[src/rtl/ysyx22041405_wb_pkg.sv]
// Shared types and constants for the write-back arbiter and scoreboard.
package ysyx22041405_wb_pkg;

    localparam int unsigned REG_AW = 5;

    // Result source; also the encoding of the round-robin last-grant state.
    typedef enum logic {
        WB_SRC_EXU = 1'b0,
        WB_SRC_LSU = 1'b1
    } wb_src_e;

endpackage

[src/rtl/ysyx22041405_scoreboard.sv]
// Pending-write scoreboard: one bit per architectural register, x0 never pending.
module ysyx22041405_scoreboard
    import ysyx22041405_wb_pkg::*;
#(
    parameter int unsigned NREG = 32
) (
    input  logic              clk,
    input  logic              rst_n,
    input  logic              set_en_i,
    input  logic [REG_AW-1:0] set_idx_i,
    input  logic              clr_en_i,
    input  logic [REG_AW-1:0] clr_idx_i,
    input  logic [REG_AW-1:0] chk_rs1_i,
    input  logic [REG_AW-1:0] chk_rs2_i,
    output logic              rs1_busy_o,
    output logic              rs2_busy_o
);

    logic [NREG-1:0] pending_q;
    logic [NREG-1:0] pending_d;

    // Clear on register-file commit, then set on issue so a newer producer wins.
    always_comb begin
        pending_d = pending_q;
        if (clr_en_i && (32'(clr_idx_i) < NREG)) begin
            pending_d[clr_idx_i] = 1'b0;
        end
        if (set_en_i && (set_idx_i != '0) && (32'(set_idx_i) < NREG)) begin
            pending_d[set_idx_i] = 1'b1;
        end
        pending_d[0] = 1'b0;
    end

    // Pending vector register.
    always_ff @(posedge clk or negedge rst_n) begin
        if (!rst_n) begin
            pending_q <= '0;
        end else begin
            pending_q <= pending_d;
        end
    end

    // Operand lookups; no bypass, so a register is busy until its commit edge.
    always_comb begin
        rs1_busy_o = 1'b0;
        rs2_busy_o = 1'b0;
        if (32'(chk_rs1_i) < NREG) begin
            rs1_busy_o = pending_q[chk_rs1_i];
        end
        if (32'(chk_rs2_i) < NREG) begin
            rs2_busy_o = pending_q[chk_rs2_i];
        end
    end

endmodule

[src/rtl/ysyx22041405_wb_arbiter.sv]
// Write-back controller: round-robin EXU/LSU arbitration onto the single
// register-file write port, registered write outputs, pending-write scoreboard.
module ysyx22041405_wb_arbiter
    import ysyx22041405_wb_pkg::*;
#(
    parameter int unsigned WIDTH = 32,
    parameter int unsigned NREG  = 32
) (
    input  logic              clk,
    input  logic              rst,
    input  logic              iss_valid,
    input  logic [REG_AW-1:0] iss_rd,
    input  logic [REG_AW-1:0] chk_rs1,
    input  logic [REG_AW-1:0] chk_rs2,
    output logic              rs1_busy,
    output logic              rs2_busy,
    input  logic              exu_valid,
    output logic              exu_ready,
    input  logic [REG_AW-1:0] exu_rd,
    input  logic [WIDTH-1:0]  exu_data,
    input  logic              lsu_valid,
    output logic              lsu_ready,
    input  logic [REG_AW-1:0] lsu_rd,
    input  logic [WIDTH-1:0]  lsu_data,
    output logic              rf_we,
    output logic [REG_AW-1:0] rf_waddr,
    output logic [WIDTH-1:0]  rf_wdata
);

    wb_src_e           last_grant_q;
    logic              rf_we_q;
    logic [REG_AW-1:0] rf_waddr_q;
    logic [WIDTH-1:0]  rf_wdata_q;
    logic              grant_exu_c;
    logic              grant_lsu_c;

    // Round-robin grant from valids and last winner only; never looks at data.
    always_comb begin
        grant_exu_c = exu_valid && (!lsu_valid || (last_grant_q == WB_SRC_LSU));
        grant_lsu_c = lsu_valid && (!exu_valid || (last_grant_q == WB_SRC_EXU));
    end

    assign exu_ready = grant_exu_c;
    assign lsu_ready = grant_lsu_c;

    // Capture the winning transfer; writes to x0 are accepted but never enabled.
    always_ff @(posedge clk or negedge rst) begin
        if (!rst) begin
            last_grant_q <= WB_SRC_LSU;
            rf_we_q      <= 1'b0;
            rf_waddr_q   <= '0;
            rf_wdata_q   <= '0;
        end else begin
            rf_we_q <= 1'b0;
            if (grant_exu_c) begin
                last_grant_q <= WB_SRC_EXU;
                rf_we_q      <= (exu_rd != '0);
                rf_waddr_q   <= exu_rd;
                rf_wdata_q   <= exu_data;
            end else if (grant_lsu_c) begin
                last_grant_q <= WB_SRC_LSU;
                rf_we_q      <= (lsu_rd != '0);
                rf_waddr_q   <= lsu_rd;
                rf_wdata_q   <= lsu_data;
            end
        end
    end

    assign rf_we    = rf_we_q;
    assign rf_waddr = rf_waddr_q;
    assign rf_wdata = rf_wdata_q;

    ysyx22041405_scoreboard #(
        .NREG (NREG)
    ) u_scoreboard (
        .clk        (clk),
        .rst_n      (rst),
        .set_en_i   (iss_valid),
        .set_idx_i  (iss_rd),
        .clr_en_i   (rf_we_q),
        .clr_idx_i  (rf_waddr_q),
        .chk_rs1_i  (chk_rs1),
        .chk_rs2_i  (chk_rs2),
        .rs1_busy_o (rs1_busy),
        .rs2_busy_o (rs2_busy)
    );

endmodule

[config.mk]
export PLATFORM = asap7
export DESIGN_NAME = ysyx22041405_wb_arbiter
export DESIGN_NICKNAME = d
export VERILOG_FILES = /design/src/rtl/ysyx22041405_wb_pkg.sv /design/src/rtl/ysyx22041405_scoreboard.sv /design/src/rtl/ysyx22041405_wb_arbiter.sv
export SDC_FILE = /design/constraint.sdc
export NUM_CORES = 1
export LEC_CHECK = 0
export ABC_CLOCK_PERIOD_IN_PS = 180
export BUFFER_PORTS_ARGS = -buffer_cell BUFx2_ASAP7_75t_R
export CORE_MARGIN = 1
export CORE_UTILIZATION = 55
export CORNER = BC
export CTS_CLUSTER_DIAMETER = 20
export DETAILED_ROUTE_END_ITERATION = 10
export PLACE_DENSITY = 0.83
export SLEW_MARGIN = 25
export SYNTH_ARGS = -nofsm -noshare
export SYNTH_HDL_FRONTEND = slang
export SYNTH_HIERARCHICAL = 1
export SYNTH_MINIMUM_KEEP_SIZE = 0
export SYNTH_SLANG_ARGS = --single-unit
[constraint.sdc]
# times in ps, capacitances in fF
create_clock -name clk -period 180 [get_ports clk]
set_input_delay 18 -clock clk [delete_from_list [all_inputs] [get_ports clk]]
set_output_delay 18 -clock clk [all_outputs]
set_load 2 [all_outputs]
# Word level (Yosys, flattened, before mapping)
# Index checks and enable logic that the tools add are counted.
word_totals:
  reg_bits: 70
  romBits: 0
  inputBits: 94
  output_inout_bits: 42
  latch_bits: 0
  ramBits: 0
  mem_count: 0
  elab_cells: 46
op_classes:
  magnitude_cmp: 6
  n_bitwise: 4
  mux: 18
  n_addsub: 0
  n_eq_ne: 0
  multipliers: 0
  n_shift: 0
  n_div: 0
  n_reduce_logical: 13
ops:
  columns: ["cell", "count"]
  rows:
  - ["32-bit 2-to-1 mux", 4]
  - ["32-bit AND", 1]
  - ["32-bit inverter", 1]
  - ["32-bit OR", 1]
  - ["5-bit by 6-bit < comparator with 1-bit output (second input constant)", 4]
  - ["5-bit nonzero test", 3]
  - ["1-bit binary-select mux with 5-bit select", 2]
  - ["1-bit demux with 5-bit select", 2]
  - ["5-bit by 1-bit greater-or-equal comparator with 1-bit output (second input constant)", 2]
  - ["5-bit 2-to-1 mux", 2]
  - ["1-bit 2-to-1 mux", 8]
  - ["1-bit logical AND", 5]
  - ["1-bit zero test", 2]
  - ["1-bit logical OR", 2]
  - ["2-bit nonzero test", 1]
  - ["1-bit inverter", 1]

# Logic depth before layout (Yosys ltp)
# Gate-level depths: netlist of the first run.
depth:
  depth_word: 9
  mapped_depth: 6
  mapped_depth_nobuf: 5

# Hierarchy
# Netlist of the first run, hierarchy kept.
by_module_without_submodules:
  columns: ["mod", "area_each_um2", "seq_area_each_um2", "instances", "cells_per_inst"]
  rows:
  - ["ysyx22041405_wb_arbiter", 34.234, 14.784, 1, 255]
  - ["ysyx22041405_scoreboard", 32.907, 11.751, 1, 263]

# Least setup slack after synthesis of the first run
# OpenSTA, ideal clock, no wires.
synth_path:
  path_type: "flip-flop to output port"
  startpoint: "register u_scoreboard.pending_q[15]"
  endpoint: "output port rs1_busy"
  stages_incl_launch_ff: 6
  path_buffers: 0
  setup_slack_ps: 18.2
  t_arrival_ps: 143.8
  required_time_ps: 162.0
  cell_sequence: "DFFASRHQNx1 > NAND2x1 > OA211x2 > AO21x1 > OR5x1 > AND4x2"
synth_between:
  elab_chain_len: 2
synth_lines:
  columns: ["item", "line", "text"]
  rows:
  - ["from (decl)", "ysyx22041405_scoreboard.sv:19", "logic [NREG-1:0] pending_q;"]
  - ["from (signal assigned)", "ysyx22041405_scoreboard.sv:39", "pending_q <= pending_d;"]
  - ["1-bit binary-select mux with 5-bit select", "ysyx22041405_scoreboard.sv:48", "rs1_busy_o = pending_q[chk_rs1_i];"]
  - ["1-bit 2-to-1 mux (implied by the code)", "ysyx22041405_scoreboard.sv:48", null]
  - ["to (decl)", "ysyx22041405_wb_arbiter.sv:15", "output logic rs1_busy,"]
# No other way between the ends. The select of a mux whose other input is x is not followed.

# Worst setup path after layout of the first run
layout_path:
  startpoint: "register u_scoreboard.pending_q[8]"
  endpoint: "output port rs2_busy"
layout_between:
  elab_chain_len: 2
layout_lines:
  columns: ["item", "line", "text"]
  rows:
  - ["1-bit binary-select mux with 5-bit select", "ysyx22041405_scoreboard.sv:51", "rs2_busy_o = pending_q[chk_rs2_i];"]
  - ["1-bit 2-to-1 mux (implied by the code)", "ysyx22041405_scoreboard.sv:51", null]
  - ["to (decl)", "ysyx22041405_wb_arbiter.sv:16", "output logic rs2_busy,"]
# No other way between the ends. The select of a mux whose other input is x is not followed.

==> results of run 1 <==
[stage by stage]
step	cells	setup slack, ps	hold slack, ps
CTS	896	-43.2	1.05
detailed placement	785	-5.01	32.3
finish	901	-41.9	2.33
global placement	785	-2.80	33.7
floorplan	586	18.2	-7.79
global route	901	-46.5	0.954
[worst paths after layout]
kind | startpoint | endpoint
setup / recovery | u_scoreboard/pending_q[8] | rs2_busy
hold / removal | exu_rd[3] | rf_waddr[3]
setup reg to reg | last_grant_q | rf_wdata[16]
hold reg to reg | u_scoreboard/pending_q[10] | u_scoreboard/pending_q[10]
max in group asynchronous | rst | rf_wdata[18]
min in group asynchronous | rst | last_grant_q
[worst max-delay path, cell delays in order, from the launching register on]
cell and delay [ps]:
DFFASRHQNx1 52, NOR2x1 10, AO21x1 17, AO222x2 28
OR4x1 23, AND4x2 14, BUFx3 13
[metal layers]
layer / vias up / track usage (%) / part of all wire [%]
M1: 2315 / - / -
M2: 3322 / 26.5 / 28
M3: 640 / 29.5 / 52
M4: 96 / 5.31 / 15
M5: 0 / 4.50 / 4.4
M6: 0 / 0 / 0
M7: - / 0 / 0
[sequential cells by signal (all words and copies together) (netlist names)]
signal	count
last_grant_q	1
rf_waddr	5
rf_wdata	32
rf_we	1
u_scoreboard/pending_q	31
[cell families after synthesis]
family,Yosys count,share of synthesized area [%]
AO/OA/AOI/OAI,176,29.0
AND/OR/NAND/NOR,159,21.3
buffers and inverters,111,10.1
flip-flops,70,39.5
other,2,0.130
[repair_timing]
action / CTS / global route
hold endpoints to repair: 62 / 0
hold buffers: 87 / 0
endpoints found under the setup margin: 4 / 4
gates cloned: 3 / 0
pin swaps: 9 / 6
resized for setup: 9 / 0
setup buffers: 6 / 6
[area by class of cell]
type	instances	area (um2)	area share [%]
Tap cell	80	2.33	2.59
Inverter	77	3.46	3.83
Timing Repair Buffer	252	19.2	21.3
Tie cell	70	3.06	3.39
Sequential cell	70	26.5	29.4
Multi-Input combinational cell	337	33.9	37.6
Clock buffer	15	1.72	1.91
[power groups by stage]
stage	sequential (uW)	clock (uW)	combinational [uW]
detailed placement	913	0	838
finish	900	418	940
global route	906	434	976
CTS	898	417	916
floorplan	885	0	652
global placement	910	0	825
[cell usage after synthesis]
master	instances	area [um2]
AND2x2	75	6.56
INVx1	75	3.28
AO21x1	70	6.12
DFFASRHQNx1	70	26.5
AO221x1	37	5.39
NAND2x1	28	2.45
BUFx2	23	1.68
AND3x1	20	1.75
OAI21x1	20	2.33
OA211x2	18	2.10
NOR2x1	13	1.14
OA21x2	13	1.33
AOI21x1	12	1.40
OR3x1	9	0.787
OR5x1	7	0.816
BUFx6f	6	0.875
AO32x1	4	0.467
OR4x1	3	0.306
AND4x2	2	0.233
BUFx12f	2	0.525
BUFx3	2	0.175
TIEHIx1	2	0.0875
AND2x4	1	0.146
AO222x2	1	0.175
AO22x1	1	0.131
BUFx4f	1	0.117
INVx2	1	0.0583
INVx4	1	0.0875
OR2x2	1	0.0875
==> flow_summary.json, run 1 <==
{
  "outcome": "finished, violations left",
  "violations": "negative setup slack",
  "clk_latency_ps": 46,
  "grt_pass1_vias": 6103,
  "required_ps": 162,
  "die_w_um": 13.0,
  "fin_nets": 911,
  "grt_setup_unrepaired": "true",
  "cts_buffer_depth": 2,
  "stdcell_area_um2": 90.2,
  "synth_seq_area_share_pct": 39.5,
  "wirelength_mm": 1.86,
  "syn_area_per_cell_um2": 0.130,
  "tritoncts": "done",
  "synthToLayoutAreaGrowth_pct": 34.4,
  "leakagePower_uw": 0.0450,
  "cap_violations": 0,
  "fin_util_pct": 75.8,
  "firstDrtPassIters": 4,
  "synth_seq_cells": 70,
  "fp.dieH_um": 13.0,
  "relSlewSlack_pct": 74.4,
  "hold_viol": 0,
  "yosys_warnings": 33,
  "min_path_type": "primary input to flop",
  "critPathCaptureType": "primary output",
  "r2r_cells": 5,
  "syn_area_um2": 67.1,
  "final_cell_mix": "BUFx2 (223), AND2x2 (75), INVx1 (74)",
  "routed_via_density": 7.07,
  "fin_crit_sh_pct": 123,
  "route.layer.m2.wl_um": 527,
  "antenna_cells": 0,
  "seqPwrFrac_pct": 39.8,
  "track_usage_pct": 13.5,
  "setup_viol": 2,
  "fillCellCount": 506,
  "place.detailed.hpwl_mm": 1.31,
  "min_path_cells": 3,
  "vias": 6373,
  "p_sw_uw": 792,
  "finalWorstSetupSlack_ps": -41.9,
  "drc": 0,
  "reg2reg_slack_ps": 15,
  "route.m3.wl_um": 969,
  "place_congestion": 0.601,
  "m4_length_um": 280,
  "fmax_mhz": 4510,
  "power.internal_uw": 1470,
  "grt_pass1_wl_mm": 2.92,
  "synthDistinctLibCells": 29,
  "clk_pin_slew_ps": 16,
  "initial_utilization_pct": 56.4,
  "grt_max_degree": 33,
  "post-route-min-period_ps": 222,
  "detail-route-antenna-nets": 0,
  "tightest_slew_ps": 81.9,
  "combinationalPowerShare_pct": 41.6,
  "skew_ps": 3.17,
  "die_area_um2": 170,
  "port_buffers": 135,
  "crit_type": "flop to primary output",
  "crit_fanout": 3,
  "drtIter0Drc": 246,
  "core_um2": 119,
  "wl_per_cell_um": 2.06,
  "layout-drive-gt1-share_pct": 46.7,
  "num_rows": 40,
  "final_common_cell": "BUFx2",
  "p_per_area_nw_per_um2": 25000,
  "setup_tns_ps": -81.4,
  "cts_buffers": 9,
  "vdd_drop_max_uv": 12100,
  "dpl_cell_area_um2": 80.8,
  "arrival_ps": 204,
  "ios": 136,
  "drv_slew": 0,
  "power.share.clock_pct": 18.5,
  "htreeDepth": 3,
  "clock_sinks": 70,
  "cts_root_buffer": "BUFx4",
  "crit_path_start_kind": "flop",
  "grt_overflow_total": 0,
  "p_sw_share_pct": 35.0,
  "power_uw": 2260,
  "synthCells": 518
}
Power figures use the tool's default switching activity.
==> run 2: changes to the inputs <==
Settings changed: CAP_MARGIN set to 15, CORE_UTILIZATION 55 to 54, PLACE_DENSITY 0.83 to 0.82, SYNTH_HIERARCHICAL 1 to unset, SYNTH_MINIMUM_KEEP_SIZE 0 to unset.
==> flow_summary.json, run 2 <==
{
  "violations": "negative setup slack",
  "initial_utilization_pct": 55.2,
  "final_common_cell": "BUFx2",
  "clock_sinks": 70,
  "grt_use_m2_pct": 28.6,
  "clk_latency_ps": 47,
  "crit_fanout": 3,
  "port_buffers": 135,
  "wl_per_cell_um": 2.22,
  "synthCells": 510,
  "hold_viol": 0,
  "synth_seq_area_share_pct": 40.6,
  "synthToLayoutAreaGrowth_pct": 42.3,
  "global_route.usage.m4_pct": 6.10,
  "setup_viol": 3,
  "syn_area_um2": 65.4,
  "core_um2": 118,
  "routed_via_density": 7.35,
  "synthDistinctLibCells": 29,
  "syn_area_per_cell_um2": 0.128,
  "grtUsagem3_pct": 30.7,
  "min_path_type": "primary input to flop",
  "path_buf_inv": 1,
  "synth_area_leaders": "DFFASRHQNx1 (41%), AO21x1 (14%), AO32x1 (6.2%)",
  "crit_type": "flop to primary output",
  "cap_violations": 0,
  "critPathCaptureType": "primary output",
  "critical_path.top_delay_family": "simple AND/OR/NAND/NOR gates",
  "yosysTopAreaCellShare_pct": 40.6,
  "grt_pass1_wl_mm": 3.09,
  "outcome": "finished, violations left",
  "layout-drive-gt1-share_pct": 45.8,
  "fillCellCount": 445,
  "tritoncts": "done",
  "place.detailed.hpwl_mm": 1.28,
  "synth_seq_cells": 70,
  "detail-route-antenna-nets": 0,
  "grt_pass1_vias": 6373,
  "tightest_slew_ps": 60.7,
  "arrival_ps": 205,
  "vdd_drop_max_uv": 16600,
  "firstDrtPassIters": 4,
  "htreeDepth": 3,
  "ys_top_cells_by_count": "AO21x1 (102), DFFASRHQNx1 (70), INVx1 (70)",
  "reg2reg_slack_ps": 2,
  "required_ps": 162,
  "grt_max_degree": 43,
  "yosys.area.top_type": "DFFASRHQNx1",
  "antenna_cells": 0,
  "drc": 0,
  "vias": 6898,
  "yosys_warnings": 1,
  "grt_setup_unrepaired": "true",
  "finalWorstSetupSlack_ps": -43.3,
  "leakagePower_uw": 0.0461,
  "crit_path_start_kind": "flop",
  "slowest_stage": "DFFASRHQNx1",
  "ios": 136,
  "synthArstFlopShare_pct": 100,
  "clk_pin_slew_ps": 17,
  "die_w_um": 13.0,
  "cpPeakStageDelay_ps": 52,
  "drtIter0Drc": 195,
  "die_area_um2": 169,
  "grt_overflow_total": 0,
  "wirelength_mm": 2.08,
  "cts_buffers": 9,
  "place_congestion": 0.593,
  "cts_root_buffer": "BUFx4",
  "synth_flop_cell": "DFFASRHQNx1",
  "largest_reg_flops": 32,
  "final_cell_mix": "BUFx2 (256), AO21x1 (102), INVx1 (70), DFFASRHQNx1 (70), TIEHIx1 (70)",
  "fin_nets": 947,
  "grt-busiest-layer": "M3",
  "cts_buffer_depth": 2,
  "synth_most_common_cell": "AO21x1",
  "track_usage_pct": 14.3,
  "fin_crit_sh_pct": 124,
  "fmax_mhz": 4480,
  "power_uw": 2450,
  "post-route-min-period_ps": 223,
  "setup_tns_ps": -89.5,
  "skew_ps": 2.47,
  "num_rows": 40,
  "p_per_area_nw_per_um2": 26300,
  "cp_cell_sequence": "NOR2x1 -> AO21x1 -> AO32x1 -> OR5x1 -> AND4x2 -> BUFx3",
  "relSlewSlack_pct": 81.0,
  "drv_slew": 0,
  "fp.dieH_um": 13.0
}
[run 2: cell count changes after synthesis, sizes merged, moves of 2 or more]
| cell | previous run | this run |
|---|---|---|
| OA211 | 18 | 22 |
| AND4 | 2 | 5 |
| AO221 | 37 | 5 |
| INV | 77 | 72 |
| OAI22 | 0 | 3 |
| AND2 | 76 | 39 |
| AO32 | 4 | 35 |
| AO21 | 70 | 102 |
| OA21 | 13 | 5 |
| AND3 | 20 | 18 |
| BUF | 34 | 39 |
| AOI21 | 12 | 9 |
[run 2: repair_timing]
action / in CTS / in global routing
setup buffers: 8 / 6
gates resized for setup: 7 / 7
endpoints found under the hold margin: 60 / 3
pin swaps: 12 / 7
hold buffers: 122 / 3
cloned: 1 / 0
endpoints found under the setup margin: 4 / 22
[run 2: metrics by stage]
stage | setup slack [ps] | util, % | std cells | cell area, um2 | hold slack [ps]
after floorplan | 14.7 | - | 579 | 68.4 | -7.79
after global placement | -0.244 | 67.7 | 783 | 80.2 | 24.7
after detailed placement | -1.26 | 67.7 | 783 | 80.2 | 25.6
after CTS | -44.7 | 78.0 | 930 | 92.3 | 0.0975
after global routing | -50.0 | 78.6 | 938 | 93.0 | 0.182
final | -43.3 | 78.6 | 938 | 93.0 | 1.67
[run 2: worst paths after layout]
path                                         endpoint                  startpoint  cells after the start
hold reg to reg             u_scoreboard.pending_q[2]   u_scoreboard.pending_q[2]                      1
hold / removal             u_scoreboard.pending_q[23]                   iss_rd[0]                      3
max in group asynchronous                last_grant_q                         rst                      4
min in group asynchronous  u_scoreboard.pending_q[18]                         rst                      4
setup reg to reg                          rf_wdata[7]                last_grant_q                      7
setup / recovery                             rs1_busy  u_scoreboard.pending_q[25]                      6
[run 2: cells by family (layout without fill, tap and decap cells)]
family / Yosys count / count (layout) / synth area share, %
flops: 70 / 70 / 40.6
other cells: 1 / 70 / 0.0669
simple gates: 123 / 123 / 17.1
compound gates: 205 / 205 / 32.5
buf+inv: 111 / 390 / 9.81
[run 2: report_power, final]
| part | internal (uW) | switching (uW) | total (uW) |
|---|---|---|---|
| combinational | 553 | 494 | 1050 |
| clock | 278 | 221 | 499 |
| sequential | 759 | 140 | 900 |
[run 2: final cells by class]
class / count / area, um2 / area share [%]
clock buffers: 13 / 1.85 / 1.99
clock inverters: 3 / 0.248 / 0.266
inverters: 72 / 3.18 / 3.42
multi-input cells: 328 / 32.5 / 34.9
flip-flops and latches: 70 / 26.5 / 28.5
well taps: 80 / 2.33 / 2.51
tie cells: 70 / 3.06 / 3.29
repair buffers: 302 / 23.3 / 25.1
[run 2: tightest hold or removal path, delay by kind of cell]
family                 cells  cell delay, ps
AND/OR/NAND/NOR            1              14
buffers and inverters      1              14
AO/OA/AOI/OAI              1              16
[run 2: routing by layer]
metal | part of all wire [%] | wire length (um)
M4 | 16 | 332
M3 | 53 | 1100
M6 | 0 | 0
M5 | 5.3 | 111
M2 | 26 | 542
M7 | 0 | 0
==> run 3: changes to the inputs <==
Settings changed: BUFFER_PORTS_ARGS -buffer_cell BUFx2_ASAP7_75t_R to -buffer_cell BUFx4_ASAP7_75t_R, RECOVER_POWER set to 25.
==> flow_summary.json, run 3 (same netlist as run 2, synthesis figures left out) <==
{
  "fin_crit_sh_pct": 124,
  "skew_ps": 2.93,
  "min_path_type": "primary input to flop",
  "routed_via_density": 7.14,
  "final_common_cell": "BUFx4",
  "outcome": "finished, violations left",
  "place_congestion": 0.613,
  "core_um2": 118,
  "p_per_area_nw_per_um2": 25700,
  "stdcell_area_um2": 92.6,
  "power.share.clock_pct": 18.5,
  "combinationalPowerShare_pct": 43.7,
  "htreeDepth": 3,
  "critPathCaptureType": "primary output",
  "post-place-ws_ps": -9.17,
  "post-route-min-period_ps": 223,
  "grt_setup_unrepaired": "true",
  "setup_viol": 3,
  "power.internal_uw": 1550,
  "route.m3.wl_um": 939,
  "cap_violations": 0,
  "dpl_cell_area_um2": 83.8,
  "seqPwrFrac_pct": 37.7,
  "tightest_slew_ps": 129,
  "cts_root_buffer": "BUFx4",
  "route.layer.m2.wl_um": 545,
  "num_rows": 40,
  "cts_buffers": 9,
  "regToRegEndpoint": "rf_waddr[0]",
  "layout-drive-gt1-share_pct": 42.5,
  "largest_reg_flops": 32,
  "grt_max_degree": 38,
  "finalWorstSetupSlack_ps": -43.5,
  "initial_utilization_pct": 55.2,
  "clk_pin_slew_ps": 19,
  "hp-start": "exu_data[13]",
  "dpl.cell_count": 783,
  "arrival_ps": 205,
  "required_ps": 162,
  "stdcell_count": 888,
  "reg2reg_slack_ps": 6,
  "grt_pass1_vias": 6011,
  "crit_path_start_kind": "flop",
  "final_cell_mix": "BUFx4 (141), AO21x1 (102), BUFx2 (82)",
  "fin_nets": 897,
  "ios": 136,
  "p_sw_share_pct": 34.8,
  "place.detailed.hpwl_mm": 1.30,
  "clock_sinks": 70,
  "vdd_drop_max_uv": 16300,
  "port_buffers": 135,
  "crit_fanout": 3,
  "fmax_mhz": 4470,
  "fp.dieH_um": 13.0,
  "cp-startpoint": "u_scoreboard.pending_q[20]",
  "track_usage_pct": 13.6,
  "r2r_cells": 7,
  "wirelength_mm": 1.85,
  "antenna_cells": 0,
  "synthToLayoutAreaGrowth_pct": 41.6,
  "grt_overflow_total": 0,
  "p_sw_uw": 826,
  "crit_type": "flop to primary output",
  "die_area_um2": 169,
  "power_uw": 2370,
  "min_path_cells": 3,
  "grt_pass1_wl_mm": 2.94,
  "detail-route-antenna-nets": 0,
  "wl_per_cell_um": 2.08,
  "drv_slew": 0,
  "leakagePower_uw": 0.0474,
  "fin_util_pct": 78.2,
  "relSlewSlack_pct": 59.8,
  "clk_latency_ps": 47,
  "hold_viol": 0,
  "violations": "negative setup slack",
  "cts_buffer_depth": 2,
  "min_to": "rf_wdata[13]",
  "r2r_start": "last_grant_q",
  "drc": 0,
  "tritoncts": "done",
  "drtIter0Drc": 173,
  "die_w_um": 13.0,
  "vias": 6342,
  "firstDrtPassIters": 4,
  "m4_length_um": 294
}
## run 3: cell types whose count changed in the layout (fill, tap and decap cells not counted)
cell	delta
BUFx8	+2
BUFx3	-2
BUFx2	-174
BUFx4	+131
INVx4	+1
BUFx4f	-1
BUFx6f	-4
BUFx12	-3
## run 3: cell type report
class	count	area [um2]
Multi-Input combinational cell	328	32.5
Sequential cell	70	26.5
Fill cell	541	25.8
Timing Repair Buffer	252	23.1
Inverter	72	3.18
Tie cell	70	3.06
Tap cell	80	2.33
Clock buffer	12	1.50
Clock inverter	4	0.335
## run 3: power groups by stage
stage               combinational [uW]  sequential, uW  clock (uW)
finish                            1040             896         440
global route                      1080             904         456
CTS                               1020             894         436
detailed placement                 942             910           0
global placement                   930             908           0
floorplan                          654             894           0
## run 3: worst max path at each step
stage,slack (ps),cells after the start,to
finish,-43,6,rs1_busy
global route,-49,6,rs1_busy
CTS,-43,6,rs1_busy
detailed placement,-9,8,rs1_busy
global placement,-7,8,rs1_busy
floorplan,15,6,rf_wdata[22]
## run 3: stage by stage
| stage | hold WS (ps) | setup TNS, ps |
|---|---|---|
| after floorplan | -7.79 | 0 |
| after global placement | 29.5 | -9.42 |
| after detailed placement | 28.9 | -13.5 |
| after CTS | 0.322 | -94.0 |
| after global routing | 0.529 | -105 |
| final | 2.17 | -89.9 |
## run 3: per-layer routing
| metal | share of wire (%) | up-vias | GRT usage (%) |
|---|---|---|---|
| M1 | - | 2318 | - |
| M2 | 29 | 3294 | 27.9 |
| M3 | 51 | 643 | 28.7 |
| M4 | 16 | 87 | 6.58 |
| M5 | 3.7 | 0 | 3.78 |
| M6 | 0 | 0 | 0 |
| M7 | 0 | - | 0 |
## run 3: timing repair
item,4_1_cts,5_1_grt
resized for setup,9,4
endpoints found under the setup margin,4,4
setup buffers,7,3
endpoints found under the hold margin,73,2
cloned,2,0
pin swaps,18,4
hold buffers,78,1
## run 3: worst max-delay path: stages, from the launching register on
cell,delay [ps]
DFFASRHQNx1,51
NOR2x1,10
AO21x1,17
AO222x2,30
OR4x1,24
AND4x2,14
BUFx6f,12
